--- src/rtl/traffic_pkg.sv ---
// Shared definitions for the multi-approach traffic controller.
// Holds the car and walker lamp encodings, the controller state enum and
// a helper that sizes the approach-index bus.
package traffic_pkg;

    // Car lamp nibble per approach
    localparam logic [3:0] C_NONE   = 4'b0000;
    localparam logic [3:0] C_GREEN  = 4'b0001;
    localparam logic [3:0] C_LEFT   = 4'b0010;
    localparam logic [3:0] C_YELLOW = 4'b0100;
    localparam logic [3:0] C_RED    = 4'b1000;

    // Walker lamp pair per approach
    localparam logic [1:0] W_NONE  = 2'b00;
    localparam logic [1:0] W_GREEN = 2'b01;
    localparam logic [1:0] W_RED   = 2'b10;

    typedef enum logic [2:0] {
        ST_IDLE,
        ST_GREEN,
        ST_YEL1,
        ST_LEFT,
        ST_YEL2,
        ST_ALLRED,
        ST_NFLASH
    } state_e;

    // Width of the approach index; never narrower than one bit.
    function automatic int app_w(input int n);
        return (n > 1) ? $clog2(n) : 1;
    endfunction

endpackage

--- src/rtl/traffic_phase_timer.sv ---
// Phase down-counter for the traffic controller.
// Ports:
//   clk, rst       clock, async active-high reset (count -> 0)
//   load_i         load load_val_i this cycle (has priority over tick)
//   load_val_i     value loaded on phase entry (phase length - 1)
//   tick_i         timing strobe; count decrements on it, saturating at 0
//   value_o        current count (ticks left in the phase)
//   zero_o         count is zero: the next tick ends the phase
module traffic_phase_timer #(
    parameter int TMR_W = 8
) (
    input  logic             clk,
    input  logic             rst,
    input  logic             load_i,
    input  logic [TMR_W-1:0] load_val_i,
    input  logic             tick_i,
    output logic [TMR_W-1:0] value_o,
    output logic             zero_o
);

    logic [TMR_W-1:0] cnt_q, cnt_d;

    always_comb begin
        cnt_d = cnt_q;
        if (load_i)
            cnt_d = load_val_i;
        else if (tick_i && (cnt_q != '0))
            cnt_d = cnt_q - TMR_W'(1);
    end

    always_ff @(posedge clk or posedge rst) begin
        if (rst) cnt_q <= '0;
        else     cnt_q <= cnt_d;
    end

    assign value_o = cnt_q;
    assign zero_o  = (cnt_q == '0);

endmodule

--- src/rtl/traffic_ctrl_multi.sv ---
// N-approach round-robin intersection controller.
// Each approach runs GREEN -> YELLOW -> (LEFT -> YELLOW if enabled) -> ALL-RED,
// with pedestrian service during the served approach's green and a night
// flashing-yellow mode entered at the end of an all-red phase.
// Ports:
//   clk, reset         clock, async active-high reset
//   i_start            run enable; low forces IDLE and blanks every output
//   i_tick             timing strobe; phases advance only on it
//   i_night            request night flash mode
//   i_ped_req          per-approach pedestrian button (level or pulse)
//   o_car_traffic      4 bits per approach: GREEN/LEFT/YELLOW/RED one-hot
//   o_walker_traffic   2 bits per approach: RED 10, GREEN 01, NONE 00
//   o_app              active approach index
//   o_remain           ticks left in the current phase
module traffic_ctrl_multi
    import traffic_pkg::*;
#(
    parameter int             N_APP     = 2,
    parameter int             TMR_W     = 8,
    parameter int             T_GREEN   = 20,
    parameter int             T_YELLOW  = 2,
    parameter int             T_LEFT    = 10,
    parameter int             T_ALLRED  = 2,
    parameter int             T_WALK    = 8,
    parameter int             T_FLASH   = 6,
    parameter logic [N_APP-1:0] LEFT_MASK = {N_APP{1'b1}}
) (
    input  logic                       clk,
    input  logic                       reset,
    input  logic                       i_start,
    input  logic                       i_tick,
    input  logic                       i_night,
    input  logic [N_APP-1:0]           i_ped_req,
    output logic [4*N_APP-1:0]         o_car_traffic,
    output logic [2*N_APP-1:0]         o_walker_traffic,
    output logic [app_w(N_APP)-1:0]    o_app,
    output logic [TMR_W-1:0]           o_remain
);

    localparam int               AW        = app_w(N_APP);
    localparam logic [AW-1:0]    APP_LAST  = AW'(N_APP - 1);
    localparam logic [TMR_W-1:0] LD_GREEN  = TMR_W'(T_GREEN - 1);
    localparam logic [TMR_W-1:0] LD_YELLOW = TMR_W'(T_YELLOW - 1);
    localparam logic [TMR_W-1:0] LD_LEFT   = TMR_W'(T_LEFT - 1);
    localparam logic [TMR_W-1:0] LD_ALLRED = TMR_W'(T_ALLRED - 1);
    localparam logic [TMR_W-1:0] WALK_END  = TMR_W'(T_WALK);
    localparam logic [TMR_W-1:0] FLASH_END = TMR_W'(T_WALK + T_FLASH);

    state_e           state_q, state_d;
    logic [AW-1:0]    app_q, app_d, app_nxt;
    logic             first_q, first_d;     // next GREEN restarts at approach 0
    logic             flash_q, flash_d;
    logic             served_q, served_d;   // current green carries a ped service
    logic [N_APP-1:0] ped_q, ped_d;

    logic             tmr_load, tmr_zero, phase_end;
    logic [TMR_W-1:0] tmr_val, tmr_value;

    traffic_phase_timer #(.TMR_W(TMR_W)) u_timer (
        .clk        (clk),
        .rst        (reset),
        .load_i     (tmr_load),
        .load_val_i (tmr_val),
        .tick_i     (i_tick),
        .value_o    (tmr_value),
        .zero_o     (tmr_zero)
    );

    assign phase_end = i_tick && tmr_zero;
    assign app_nxt   = (first_q || (app_q == APP_LAST)) ? '0 : app_q + AW'(1);

    always_comb begin
        state_d  = state_q;
        app_d    = app_q;
        first_d  = first_q;
        flash_d  = flash_q;
        served_d = served_q;
        ped_d    = ped_q | i_ped_req;
        tmr_load = 1'b0;
        tmr_val  = '0;
        if (!i_start) begin
            state_d  = ST_IDLE;
            flash_d  = 1'b0;
            served_d = 1'b0;
            tmr_load = 1'b1;
        end else begin
            case (state_q)
                ST_IDLE: begin
                    state_d  = ST_ALLRED;
                    app_d    = '0;
                    first_d  = 1'b1;
                    tmr_load = 1'b1;
                    tmr_val  = LD_ALLRED;
                end
                ST_GREEN: if (phase_end) begin
                    state_d  = ST_YEL1;
                    served_d = 1'b0;
                    tmr_load = 1'b1;
                    tmr_val  = LD_YELLOW;
                end
                ST_YEL1: if (phase_end) begin
                    tmr_load = 1'b1;
                    if (LEFT_MASK[app_q]) begin
                        state_d = ST_LEFT;
                        tmr_val = LD_LEFT;
                    end else begin
                        state_d = ST_ALLRED;
                        tmr_val = LD_ALLRED;
                    end
                end
                ST_LEFT: if (phase_end) begin
                    state_d  = ST_YEL2;
                    tmr_load = 1'b1;
                    tmr_val  = LD_YELLOW;
                end
                ST_YEL2: if (phase_end) begin
                    state_d  = ST_ALLRED;
                    tmr_load = 1'b1;
                    tmr_val  = LD_ALLRED;
                end
                ST_ALLRED: if (phase_end) begin
                    tmr_load = 1'b1;
                    if (i_night) begin
                        state_d = ST_NFLASH;
                        flash_d = 1'b0;
                    end else begin
                        state_d  = ST_GREEN;
                        app_d    = app_nxt;
                        first_d  = 1'b0;
                        tmr_val  = LD_GREEN;
                        // A press in this very cycle is folded into this service.
                        served_d = ped_d[app_nxt];
                        ped_d[app_nxt] = 1'b0;
                    end
                end
                ST_NFLASH: if (i_tick) begin
                    if (!i_night) begin
                        state_d  = ST_ALLRED;
                        app_d    = '0;
                        first_d  = 1'b1;
                        flash_d  = 1'b0;
                        tmr_load = 1'b1;
                        tmr_val  = LD_ALLRED;
                    end else begin
                        flash_d = ~flash_q;
                    end
                end
                default: state_d = ST_IDLE;
            endcase
        end
    end

    always_ff @(posedge clk or posedge reset) begin
        if (reset) begin
            state_q  <= ST_IDLE;
            app_q    <= '0;
            first_q  <= 1'b0;
            flash_q  <= 1'b0;
            served_q <= 1'b0;
            ped_q    <= '0;
        end else begin
            state_q  <= state_d;
            app_q    <= app_d;
            first_q  <= first_d;
            flash_q  <= flash_d;
            served_q <= served_d;
            ped_q    <= ped_d;
        end
    end

    // ---- output decode ----
    logic [N_APP-1:0][3:0] car;
    logic [N_APP-1:0][1:0] wlk;
    logic [TMR_W-1:0]      elapsed, fl_diff;
    logic [3:0]            colour;
    logic [1:0]            walk_lamp;
    logic                  active;

    assign active  = i_start && (state_q != ST_IDLE);
    // Green elapsed ticks derived from the down-counter.
    assign elapsed = LD_GREEN - tmr_value;
    assign fl_diff = elapsed - WALK_END;

    always_comb begin
        colour = C_YELLOW;
        case (state_q)
            ST_GREEN: colour = C_GREEN;
            ST_LEFT:  colour = C_LEFT;
            default:  colour = C_YELLOW;
        endcase
        walk_lamp = W_RED;
        if (elapsed < WALK_END)       walk_lamp = W_GREEN;
        else if (elapsed < FLASH_END) walk_lamp = fl_diff[0] ? W_NONE : W_GREEN;
        car = '0;
        wlk = '0;
        if (active) begin
            for (int k = 0; k < N_APP; k++) begin
                car[k] = C_RED;
                wlk[k] = W_RED;
                if (state_q == ST_NFLASH) begin
                    car[k] = flash_q ? C_YELLOW : C_NONE;
                    wlk[k] = W_NONE;
                end else if (state_q != ST_ALLRED && app_q == AW'(k)) begin
                    car[k] = colour;
                    if (state_q == ST_GREEN && served_q) wlk[k] = walk_lamp;
                end
            end
        end
    end

    assign o_car_traffic    = car;
    assign o_walker_traffic = wlk;
    assign o_app            = active ? app_q : '0;
    assign o_remain         = active ? tmr_value : '0;

endmodule
--- config.mk ---
export PLATFORM = ihp-sg13g2
export DESIGN_NAME = traffic_ctrl_multi
export DESIGN_NICKNAME = d
export VERILOG_FILES = /design/src/rtl/traffic_pkg.sv /design/src/rtl/traffic_phase_timer.sv /design/src/rtl/traffic_ctrl_multi.sv
export SDC_FILE = /design/constraint.sdc
export NUM_CORES = 1
export LEC_CHECK = 0
export ABC_AREA = 1
export CORE_MARGIN = 30
export CORE_UTILIZATION = 40
export CTS_CLUSTER_SIZE = 4
export DETAILED_ROUTE_END_ITERATION = 8
export DONT_BUFFER_PORTS = 1
export HOLD_SLACK_MARGIN = 0.03
export PLACE_DENSITY = 0.67
export SLEW_MARGIN = 25
export SYNTH_ARGS = -nofsm -noshare
export SYNTH_HDL_FRONTEND = slang
export SYNTH_SLANG_ARGS = --single-unit
export TNS_END_PERCENT = 50
--- constraint.sdc ---
create_clock -name clk -period 1.4 [get_ports clk]
set_input_delay 0.14 -clock clk [delete_from_list [all_inputs] [get_ports clk]]
set_output_delay 0.14 -clock clk [all_outputs]
set_load 0.02 [all_outputs]
# Word level (Yosys, flattened, before mapping)
# Cells that the tools add are included.
dict set report word_totals {
  ff_bits 17
  latchBits 0
  ramBits 0
  romBits 0
  inputBits 7
  wordCells 138
  mem_count 0
}
dict set report classes {
  add_sub_neg 4
  n_mul 0
  div 0
  order_cmp 5
  n_eq_ne 22
  n_shift 0
  mux 75
  n_bitwise 5
  n_reduce_logical 20
}
# operator count
set op_table {}
lappend op_table {{$mux 3} 11}
lappend op_table {{$mux 8} 4}
lappend op_table {{$mux 1} 30}
lappend op_table {{$ne 3x3->1 const B} 10}
lappend op_table {{$mux 4} 7}
lappend op_table {{$pmux 5 s5} 1}
lappend op_table {{$mux 2} 11}
lappend op_table {{$pmux 3 s7} 1}
lappend op_table {{$lt 8x4->1 const B} 2}
lappend op_table {{$mux 5} 3}
lappend op_table {{$eq 3x3->1 const B} 3}
lappend op_table {{$pmux 1 s3} 3}
lappend op_table {{$logic_not 8->1} 1}
lappend op_table {{$ne 2x2->1 const B} 4}
lappend op_table {{$reduce_and 4->1} 2}
lappend op_table {{$reduce_bool 8->1} 1}
lappend op_table {{$sub 5x8->8 const A} 1}
lappend op_table {{$sub 8x1->8 const B} 1}
lappend op_table {{$logic_and 1x1->1} 7}
lappend op_table {{$reduce_and 7->1} 1}
lappend op_table {{$eq 3x2->1 const B} 2}
lappend op_table {{$ne 3x1->1 const B} 2}
lappend op_table {{$pmux 3 s2} 1}
lappend op_table {{$reduce_and 6->1} 1}
lappend op_table {{17 further kinds} 21}

# Longest topological paths before layout
# Gate-level depths: netlist of the first run.
dict set report logic_depth {
  word_depth 12
  depth_mapped 10
  depth_no_buf 10
}

# Cells and area by module
# Synthesis of the first run repeated with hierarchy kept, for this count alone.
dict set report unflattened {
  hier_cells 225
  area_unflattened_um2 2518.3
}
# mod n_inst cells_per_inst area_each_um2 seq_area_each_um2
set modules_own_cells {}
lappend modules_own_cells {traffic_ctrl_multi 1 147 1551.3 440.9}
lappend modules_own_cells {traffic_phase_timer 1 78 967.1 391.9}

# Worst setup path before layout of the first run
# OpenSTA, ideal clock, no wires.
dict set report synth_timing {
  path_type {register to output}
  startpoint {register state_q[1]}
  endpoint {output o_car_traffic[4]}
  t_arrival_ns 1.016
  t_required_ns 1.260
  slack_ns 0.244
  stages_incl_launch_ff 8
  n_path_buf 1
  cell_sequence {dfrbpq_1 > inv_1 > nand3_1 > nand2_1 > buf_1 > nor2_1 > inv_1 > nor2_1}
}
dict set report synth_via {
  elab_chain_len 5
  elab_cells_between_ends 11
  cone_classes {eq/ne (4); mux (4); reduce/logical (3)}
}
# item line_no
set synth_rtl {}
lappend synth_rtl {{start: declaration} traffic_ctrl_multi.sv:49} ;# state_e state_q, state_d;
lappend synth_rtl {{start signal: assignment} traffic_ctrl_multi.sv:162} ;# state_q <= state_d;
lappend synth_rtl {{$eq 3x2->1 (tied with other cells)} traffic_ctrl_multi.sv:186} ;# case (state_q)
lappend synth_rtl {{$pmux 3 s2 or $logic_and 1x1->1 (tied branches)} {traffic_ctrl_multi.sv:186, traffic_ctrl_multi.sv:203}}
lappend synth_rtl {{$mux 4} traffic_ctrl_multi.sv:203} ;# end else if (state_q != ST_ALLRED && app_q == AW'(k)) begin
lappend synth_rtl {{$mux 4} traffic_ctrl_multi.sv:200} ;# if (state_q == ST_NFLASH) begin
lappend synth_rtl {{$mux 8 (*)} traffic_ctrl_multi.sv:196} ;# if (active) begin
lappend synth_rtl {{end: declaration} traffic_ctrl_multi.sv:34} ;# output logic [4*N_APP-1:0] o_car_traffic,
# Mark *: on every way between the ends. The rest lies on a longest branch, timed or not.

# Worst setup path in the final report of the first run
dict set report layout_timing {
  startpoint {register state_q[2]}
  endpoint {output o_car_traffic[2]}
}
# Same word-level chain as after synthesis.

==> flow_metrics.env, run 1 <==
export IMPL_cp_top_family="buffers and inverters"
export IMPL_ctsLongestPathBuffers=2
export IMPL_synth_flop_cell="dfrbpq_1"
export IMPL_synthSimpleGateAreaFrac=0.411
export IMPL_drive_above_1_share=0.144
export IMPL_netlist_area_um2=2290
export IMPL_antenna_found_initial=0
export IMPL_mostFrequentLayoutCells="nand2_1 (35), inv_1 (31), nor2_1 (31), o21ai_1 (19), dfrbpq_1 (15)"
export IMPL_firstDrtPassIters=4
export IMPL_gr_total_overflow=0
export IMPL_drc=0
export IMPL_critPathCaptureType="output pin"
export IMPL_synth_compound_area_frac=0.120
export IMPL_required_ns=1.26
export IMPL_path_class="reg2out"
export IMPL_num_vias=1309
export IMPL_multiInputGateArea_um2=1290
export IMPL_crit_fanout=5
export IMPL_final_design_area_no_fill_um2=2550
export IMPL_initial_core_util=0.424
export IMPL_p_leak_nw=184
export IMPL_hpwl_um=4120
export IMPL_drv_cap=0
export IMPL_dpl_instance_area_um2=2400
export IMPL_wirelength_um=4870
export IMPL_synth_nets=206
export IMPL_hold_class="in2reg"
export IMPL_post_drt_wl_per_cell_um=22.0
export IMPL_n_fill_cell=358
export IMPL_core_area_um2=5410
export IMPL_clk_pin_slew_ns=0.04
export IMPL_root_buffer="buf_4"
export IMPL_die_w_um=136
export IMPL_fin_util=0.471
export IMPL_yosysWarnings=1
export IMPL_dr_first_iter_drc_count=64
export IMPL_fp_dieH_um=136
export IMPL_grt_pass1_wl_um=7790
export IMPL_rows=19
export IMPL_final_antenna_net_count=0
export IMPL_fin_crit_ns=1.28
export IMPL_numCtsBuffers=5
export IMPL_synth_mux_area_frac=0
export IMPL_synth_xor_area_frac=0.0127
export IMPL_regArea_um2=836
export IMPL_cts_sinks=17
export IMPL_boundaryPins=28
export IMPL_cp_arrival_ns=1.14
export IMPL_outcome="finished clean"
export IMPL_fmax_ghz=0.779
export IMPL_clock_skew_ns=0.00731
export IMPL_drv_slew=0
export IMPL_worst_path_most_repeated_cell="buf_1"
export IMPL_peakVddDrop_v=0.00818
export IMPL_setup_viol=0
export IMPL_final_common_cell="nand2_1"
export IMPL_io_buffers=0
export IMPL_cp_slowest_cell="dfrbpq_1"
export IMPL_power_density_nw_per_um2=788
export IMPL_track_usage=0.0375
export IMPL_synth_comb_area_leader="simple AND/OR/NAND/NOR gates"
export IMPL_worst_slew_pin_slew_ns=0.254
export IMPL_cpPeakStageDelay_ns=0.23
export IMPL_yosys_cell_types_count=21
export IMPL_rsz0062_at_grt="yes"
export IMPL_ys_ff_latch=17
export IMPL_slew_headroom=0.899
export IMPL_areaGrowthSynthToFinish_pct=11.1
export IMPL_cts_max_level=2
export IMPL_final_nets=228
export IMPL_cts_tree="built"
export IMPL_n_tap_cell=0
export IMPL_postCtsHoldBufs=0
export IMPL_gp_congestion=0.511
export IMPL_startpoint_type="flip-flop"
export IMPL_syn_inst=199
export IMPL_clock_latency_ns=0.19
export IMPL_grt_pass1_vias=1338
export IMPL_grt_max_degree=10
export IMPL_finalHoldViolCount=0
export IMPL_yosysSeqAreaShare=0.363
export IMPL_drv_fanout=0
export IMPL_path_buf_inv=3
export IMPL_finalPower_mw=2.01
export IMPL_avgSynthCellArea_um2=11.5
export IMPL_die_area_um2=18400
export IMPL_via_per_inst=5.90
export IMPL_num_antenna_cells=0
export IMPL_period_share=0.918
export IMPL_cp_cell_sequence="inv_2 > nor3_2 > buf_1 > nor2_1 > nand2_2 > o21ai_1 > buf_1"
## path summary, 6_finish.rpt
| path | start | end | cells after the start | slack [ns] |
|---|---|---|---|---|
| hold / removal | i_start | served_q | 2 | 0.06 |
| setup reg to reg | state_q[2] | u_timer.value_o[3] | 10 | 0.13 |
| setup / recovery | state_q[2] | o_car_traffic[2] | 7 | 0.12 |
| max in group asynchronous | reset | u_timer.value_o[6] | 2 | 0.94 |
| hold reg to reg | first_q | first_q | 2 | 0.29 |
| min in group asynchronous | reset | u_timer.value_o[1] | 1 | 0.17 |
## cell families (layout without fill, tap and decap cells)
logic type | count (synthesis) | after routing
AOI/OAI and AO/OA | 30 | 30
xor gates and xnor gates | 2 | 2
buffers and inverters | 36 | 59
DFF | 17 | 17
and+or+nand+nor | 114 | 114
## report_power, final
part,switching (mW),internal (mW)
sequential,0.0712,0.811
combinational,0.586,0.285
clock,0.117,0.137
total,0.774,1.23
## flip-flops by register name (all words and copies together), names as in the netlist
register	flops
served_q	1
state_q	3
flash_q	1
ped_q	2
u_timer.value_o	8
app_q	1
first_q	1
## through the flow
stage | setup WS [ns] | TNS [ns] | std cells | hold WS [ns]
6_report | 0.115 | 0 | 222 | 0.0640
5_1_grt | -0.00148 | -0.00148 | 222 | 0.0677
4_1_cts | 0.0261 | 0 | 222 | 0.0592
3_5_place_dp | 0.135 | 0 | 213 | 0.256
3_3_place_gp | 0.128 | 0 | 213 | 0.259
2_1_floorplan | 0.244 | 0 | 199 | 0.265
## cells in the mapped netlist (2+ instances only)
cell	number	area, µm²
a21oi_1	9	81.6
inv_2	4	29.0
nor2_2	3	32.7
nand3_1	14	127
buf_1	2	14.5
nor3_1	8	72.6
nand2_1	37	269
nor3_2	2	32.7
xnor2_1	2	29.0
nand4_1	4	43.5
nor2b_1	5	45.4
a22oi_1	2	21.7
inv_1	29	158
nand2b_1	3	27.2
nor2_1	33	240
o21ai_1	19	172
dfrbpq_1	17	833
nand2_2	3	32.7
## repair_timing
| action | 4_1_cts | 5_1_grt |
|---|---|---|
| pin swaps | 1 | 1 |
| gates resized for setup | 4 | 7 |
| setup endpoints to repair | 4 | 13 |
| setup buffers | 1 | 0 |
## cell type report
cell class	instances	area share
inverters	34	0.0783
multi-input cells	146	0.506
clock inverters	3	0.00641
repair buffers	17	0.0527
clock buffers	5	0.0285
flip-flops and latches	17	0.328
## metal layers
metal / wire [µm] / track usage / vias to the layer above
Metal1: - / - / 693
Metal4: 186 / 0 / 0
Metal3: 2120 / 0.0579 / 41
Metal5: 0 / 0 / -
Metal2: 2570 / 0.0964 / 575
Power figures use the tool's default switching activity.
==> run 2: changes to the inputs <==
--- a/config.mk
+++ b/config.mk
@@ -6,13 +6,16 @@
 export NUM_CORES = 1
 export LEC_CHECK = 0
 export ABC_AREA = 1
+export CELL_PAD_IN_SITES_DETAIL_PLACEMENT = 1
+export CELL_PAD_IN_SITES_GLOBAL_PLACEMENT = 1
 export CORE_MARGIN = 30
 export CORE_UTILIZATION = 40
 export CTS_CLUSTER_SIZE = 4
 export DETAILED_ROUTE_END_ITERATION = 8
 export DONT_BUFFER_PORTS = 1
 export HOLD_SLACK_MARGIN = 0.03
-export PLACE_DENSITY = 0.67
+export PLACE_DENSITY = 0.83
+export SETUP_SLACK_MARGIN = 0.15
 export SLEW_MARGIN = 25
 export SYNTH_ARGS = -nofsm -noshare
 export SYNTH_HDL_FRONTEND = slang
==> constraint.sdc (replaced) <==
create_clock -name clk -period 1.2 [get_ports clk]
set_input_delay 0.12 -clock clk [delete_from_list [all_inputs] [get_ports clk]]
set_output_delay 0.12 -clock clk [all_outputs]
set_load 0.02 [all_outputs]
==> run 2 against run 1 <==
Against the previous run: the flow now finishes with violations (setup timing); clock power up 22%; sequential cell count stayed put; clock skew down 0.0014 ns; largest cell class unchanged; critical path type unchanged; design area rose by 28%; global-route usage up 1.7 points; core utilization increased by 13 points; count of clock-buffer cells in the layout is the same; largest power group is now combinational logic.
==> flow_metrics.env, run 2 (synthesis gave the netlist of run 1 again) <==
export IMPL_fp_dieH_um=136
export IMPL_intPower_mw=1.79
export IMPL_power_share_clock=0.100
export IMPL_initial_core_util=0.424
export IMPL_p_leak_nw=120
export IMPL_startpoint_type="flip-flop"
export IMPL_dp_cells=238
export IMPL_drv_fanout=0
export IMPL_fin_crit_ns=1.40
export IMPL_worstHoldStart="i_start"
export IMPL_grt_max_degree=10
export IMPL_rsz0062_at_grt="yes"
export IMPL_largest_reg_flops=8
export IMPL_r2r_slack_ns=-0.16
export IMPL_final_nets=277
export IMPL_required_ns=1.08
export IMPL_n_fill_cell=406
export IMPL_antenna_found_initial=0
export IMPL_root_buffer="buf_4"
export IMPL_setup_viol=36
export IMPL_slew_headroom=0.903
export IMPL_outcome="finished with violations"
export IMPL_instances_no_fill=271
export IMPL_drv_cap=0
export IMPL_die_area_um2=18400
export IMPL_grt_pass1_vias=1608
export IMPL_finalPower_mw=3.12
export IMPL_place_ws_ns=-0.0636
export IMPL_drc=0
export IMPL_power_density_nw_per_um2=954
export IMPL_p_sw_mw=1.32
export IMPL_ff2ff_path_depth=10
export IMPL_finalHoldViolCount=0
export IMPL_wirelength_um=8750
export IMPL_switching_share=0.425
export IMPL_dr_first_iter_drc_count=129
export IMPL_num_vias=1740
export IMPL_cts_tree="built"
export IMPL_rr_startpoint="state_q[1]"
export IMPL_clock_skew_ns=0.00588
export IMPL_failed_checks="setup timing"
export IMPL_io_buffers=0
export IMPL_mostFrequentLayoutCells="buf_1 (30), inv_1 (26), nor2_2 (26), buf_2 (24), nand2_1 (23)"
export IMPL_postCtsHoldBufs=0
export IMPL_firstDrtPassIters=4
export IMPL_n_tap_cell=0
export IMPL_cp_arrival_ns=1.28
export IMPL_clk_pin_slew_ns=0.04
export IMPL_rows=19
export IMPL_grt_pass1_wl_um=11000
export IMPL_cts_sinks=17
export IMPL_core_area_um2=5410
export IMPL_worst_slack_ns=-0.198
export IMPL_fin_util=0.603
export IMPL_track_usage=0.0545
export IMPL_cts_max_level=2
export IMPL_holdPathEnd="served_q"
export IMPL_ctsLongestPathBuffers=2
export IMPL_via_per_inst=6.42
export IMPL_boundaryPins=28
export IMPL_critPathCaptureType="output pin"
export IMPL_worst_slew_pin_slew_ns=0.243
export IMPL_fmax_ghz=0.715
export IMPL_peakVddDrop_v=0.00875
export IMPL_final_common_cell="buf_1"
export IMPL_final_antenna_net_count=0
export IMPL_numCtsBuffers=5
export IMPL_path_class="reg2out"
export IMPL_areaGrowthSynthToFinish_pct=42.3
export IMPL_drive_above_1_share=0.402
export IMPL_crit_fanout=3
export IMPL_pwr_share_comb=0.571
export IMPL_die_w_um=136
export IMPL_num_antenna_cells=0
export IMPL_drv_slew=0
export IMPL_hpwl_um=5140
export IMPL_gp_congestion=0.519
export IMPL_gr_total_overflow=0
export IMPL_period_share=1.16
export IMPL_seq_power_share=0.329
export IMPL_clock_latency_ns=0.19
export IMPL_hold_class="in2reg"
export IMPL_post_drt_wl_per_cell_um=32.3
export IMPL_hold_depth=2
export IMPL_timing_rr_end="u_timer.value_o[3]"
-- run 2: changes by cell type in the layout (fill, tap and decap cells not counted), sizes merged --
cell  delta
buf     +49
-- run 2: area by class of cell --
| class | instances | area, µm² | share of cell area |
|---|---|---|---|
| Clock buffer | 5 | 72.6 | 0.0222 |
| Sequential cell | 17 | 840 | 0.257 |
| Timing Repair Buffer | 66 | 691 | 0.212 |
| Clock inverter | 3 | 16.3 | 0.00500 |
| Multi-Input combinational cell | 146 | 1430 | 0.439 |
| Inverter | 34 | 212 | 0.0650 |
-- run 2: repair_timing --
item                                   in CTS  in global routing
setup buffers                              10                 15
endpoints found under the hold margin       0                  0
pin swaps                                  18                 31
setup endpoints to repair                  38                 38
resized for setup                          47                 38
-- run 2: metrics by stage --
| stage | area [µm²] | hold WS (ns) | TNS, ns |
|---|---|---|---|
| 2_1_floorplan | 2300 | 0.245 | 0 |
| 4_1_cts | 2970 | 0.0474 | -0.566 |
| 6_report | 3260 | 0.0597 | -2.32 |
| 3_3_place_gp | 2600 | 0.245 | -0.0335 |
| 5_1_grt | 3260 | 0.0602 | -4.96 |
| 3_5_place_dp | 2600 | 0.254 | -0.205 |
-- run 2: power groups by stage --
stage / combinational (mW) / clock (mW) / sequential (mW)
CTS: 1.42 / 0.313 / 1.01
floorplan: 0.775 / 0 / 1.02
global route: 1.90 / 0.337 / 1.03
global placement: 1.13 / 0 / 1.02
finish: 1.78 / 0.311 / 1.02
detailed placement: 1.18 / 0 / 1.02
-- run 2: how the worst max path moves through the flow --
stage,from,endpoint,slack [ns],cells past startpoint
after detailed placement,state_q[0],o_walker_traffic[1],-0.06,7
final,state_q[2],o_walker_traffic[2],-0.20,8
after CTS,state_q[2],o_walker_traffic[1],-0.08,7
after floorplan,state_q[2],u_timer.value_o[0],0.14,10
after global routing,state_q[2],o_walker_traffic[2],-0.28,8
after global placement,state_q[0],o_walker_traffic[1],-0.02,7
-- run 2: layer usage --
metal   up-vias  wire length (µm)  GRT usage  part of all wire
Metal5        -                 0          0                 0
Metal4        0               673    0.00101             0.077
Metal3      100              3600     0.0815              0.41
Metal2      850              4480      0.142              0.51
Metal1      790                 -          -                 -
-- run 2: worst max-delay path, cell delays in order, from the launching register on --
cell and delay (ns):
dfrbpq_2 0.20, buf_8 0.08, nor3_2 0.11, inv_2 0.07, nor3_2 0.13, nand4_1 0.15, buf_2 0.13, nor2_1 0.09
buf_2 0.13
==> run 3: changes to the inputs <==
--- a/config.mk
+++ b/config.mk
@@ -6,15 +6,15 @@
 export NUM_CORES = 1
 export LEC_CHECK = 0
 export ABC_AREA = 1
+export BUFFER_PORTS_ARGS = -buffer_cell sg13g2_buf_2
 export CELL_PAD_IN_SITES_DETAIL_PLACEMENT = 1
 export CELL_PAD_IN_SITES_GLOBAL_PLACEMENT = 1
 export CORE_MARGIN = 30
 export CORE_UTILIZATION = 40
 export CTS_CLUSTER_SIZE = 4
 export DETAILED_ROUTE_END_ITERATION = 8
-export DONT_BUFFER_PORTS = 1
 export HOLD_SLACK_MARGIN = 0.03
-export PLACE_DENSITY = 0.83
+export PLACE_DENSITY = 0.91
 export SETUP_SLACK_MARGIN = 0.15
 export SLEW_MARGIN = 25
 export SYNTH_ARGS = -nofsm -noshare
==> run 3 against run 2 <==
Against the previous run: the run still ends with setup timing unresolved; maximum frequency fell by 4.0%; register-to-register slack got worse by 0.08 ns; non-clock buffer count rose by 47; core utilization rose by 4.8 points; sequential cell count did not move; setup slack got worse by 0.058 ns; final cell count rose by 17%; largest cell class unchanged; largest power group unchanged.
==> flow_metrics.env, run 3 (synthesis gave the netlist of run 1 again) <==
export IMPL_outcome="finished with violations"
export IMPL_failed_checks="setup timing"
export IMPL_grt_pass1_wl_um=11900
export IMPL_boundaryPins=28
export IMPL_gp_congestion=0.508
export IMPL_rsz0062_at_grt="yes"
export IMPL_ff2ff_path_depth=12
export IMPL_hold_depth=3
export IMPL_r2r_slack_ns=-0.24
export IMPL_cp_cell_sequence="inv_2 > nand2_2 > buf_2 > nor3_2 > nand4_1 > nor2_1 > buf_2"
export IMPL_wirelength_um=10600
export IMPL_areaGrowthSynthToFinish_pct=53.6
export IMPL_path_class="reg2out"
export IMPL_cts_tree="built"
export IMPL_top_usage_layer="Metal2"
export IMPL_post_drt_wl_per_cell_um=33.5
export IMPL_peakVddDrop_v=0.0141
export IMPL_die_w_um=136
export IMPL_cts_max_level=2
export IMPL_metal3_usage=0.0888
export IMPL_metal4_usage=0.00783
export IMPL_setup_viol=24
export IMPL_critPathCaptureType="output pin"
export IMPL_gr_total_overflow=0
export IMPL_fmax_ghz=0.687
export IMPL_hpwl_um=5170
export IMPL_worst_slack_ns=-0.255
export IMPL_firstDrtPassIters=4
export IMPL_slew_headroom=0.891
export IMPL_crit_fanout=3
export IMPL_n_tap_cell=0
export IMPL_fin_util=0.651
export IMPL_clock_latency_ns=0.19
export IMPL_num_vias=2092
export IMPL_worst_slew_pin_slew_ns=0.272
export IMPL_largest_reg_flops=8
export IMPL_final_antenna_net_count=0
export IMPL_drv_slew=0
export IMPL_required_ns=1.08
export IMPL_power_density_nw_per_um2=958
export IMPL_track_usage=0.0592
export IMPL_grt_max_degree=9
export IMPL_p_leak_nw=96.8
export IMPL_drive_above_1_share=0.358
export IMPL_cpPeakStageDelay_ns=0.25
export IMPL_final_nets=324
export IMPL_die_area_um2=18400
export IMPL_route_metal3_wl_um=4270
export IMPL_drv_cap=0
export IMPL_final_common_cell="buf_1"
export IMPL_antenna_found_initial=0
export IMPL_period_share=1.21
export IMPL_numCtsBuffers=5
export IMPL_clk_pin_slew_ns=0.05
export IMPL_fp_dieH_um=136
export IMPL_cp_top_family="simple AND/OR/NAND/NOR gates"
export IMPL_startpoint_type="flip-flop"
export IMPL_crit_end="o_walker_traffic[2]"
export IMPL_worst_path_most_repeated_cell="buf_2"
export IMPL_dpl_instance_area_um2=2790
export IMPL_fin_crit_ns=1.46
export IMPL_initial_core_util=0.424
export IMPL_clock_skew_ns=0.00726
export IMPL_drv_fanout=0
export IMPL_instances_no_fill=318
export IMPL_mostFrequentLayoutCells="buf_1 (65), buf_2 (41), nand2_1 (27), inv_1 (21), o21ai_1 (19)"
export IMPL_intPower_mw=1.89
export IMPL_root_buffer="buf_4"
export IMPL_final_design_area_no_fill_um2=3520
export IMPL_drc=0
export IMPL_grt_pass1_vias=1835
export IMPL_hold_class="in2reg"
export IMPL_core_area_um2=5410
export IMPL_rows=19
export IMPL_pwr_share_comb=0.599
export IMPL_dp_cells=259
export IMPL_via_per_inst=6.58
export IMPL_route_metal4_wl_um=1420
export IMPL_finalHoldViolCount=0
export IMPL_switching_share=0.440
export IMPL_crit_start="u_timer.value_o[6]"
export IMPL_cts_sinks=17
export IMPL_dr_first_iter_drc_count=210
export IMPL_rr_startpoint="state_q[1]"
export IMPL_p_sw_mw=1.48
export IMPL_timing_rr_end="u_timer.value_o[4]"
export IMPL_path_buf_inv=3
export IMPL_io_buffers=27
export IMPL_cp_depth=7
export IMPL_cp_arrival_ns=1.34
export IMPL_metal2_length_um=4930
export IMPL_place_ws_ns=-0.0626
export IMPL_seq_power_share=0.306
export IMPL_power_share_clock=0.095
export IMPL_ctsLongestPathBuffers=2
export IMPL_num_antenna_cells=0
export IMPL_cp_slowest_cell="nand4_1"
export IMPL_metal2_usage=0.148
-- run 3: changes by cell type in the layout (fill, tap and decap cells not counted), sizes merged --
cell | previous run | this run
buf | 71 | 118
-- run 3: final cells by class --
cell class | count | area (µm²)
fillers | 420 | 1890
multi-input cells | 146 | 1370
repair buffers | 113 | 991
flip-flops and latches | 17 | 846
inverters | 34 | 229
clock buffers | 5 | 72.6
clock inverters | 3 | 16.3
-- run 3: worst min-delay path by stage --
| stage | from | endpoint |
|---|---|---|
| global placement | first_q | first_q |
| global route | i_ped_req[1] | ped_q[1] |
| detailed placement | first_q | first_q |
| floorplan | i_ped_req[0] | ped_q[0] |
| finish | i_ped_req[0] | ped_q[0] |
| CTS | i_ped_req[1] | ped_q[1] |
-- run 3: worst register-to-register path, stage delays in order, from the launching register on --
cell,delay (ns)
dfrbpq_2,0.23
buf_1,0.10
buf_1,0.09
nand2_2,0.05
nor2b_2,0.05
nor2_2,0.09
nand3_1,0.19
nand2_2,0.08
nand2_2,0.10
nor2_2,0.13
inv_2,0.07
nand2_1,0.07
nand2_1,0.08
-- run 3: what timing repair did --
action,in CTS,in global routing
pin swaps,8,21
setup endpoints to repair,38,38
setup buffers,17,34
resized for setup,28,46
endpoints found under the hold margin,0,0
hold buffers,0,0
-- run 3: metal layers --
metal / part of all wire / vias to the layer above
Metal1: - / 890
Metal2: 0.46 / 1005
Metal3: 0.40 / 195
Metal4: 0.13 / 2
Metal5: 0.0025 / -
-- run 3: per-stage QoR --
stage / TNS (ns) / hold WS (ns) / total power, mW
final: -2.95 / 0.145 / 3.37
after detailed placement: -0.233 / 0.286 / 2.28
after global routing: -4.48 / 0.139 / 3.52
after floorplan: 0 / 0.245 / 1.79
after global placement: -0.0774 / 0.279 / 2.24
after CTS: -0.171 / 0.116 / 2.77
-- run 3: power by group through the flow --
stage          Sequential, mW  Combinational [mW]  Clock (mW)
2_1_floorplan            1.02               0.775           0
3_3_place_gp             1.02                1.22           0
3_5_place_dp             1.02                1.25           0
6_report                 1.03                2.02       0.321
4_1_cts                  1.01                1.43       0.317
5_1_grt                  1.04                2.14       0.338
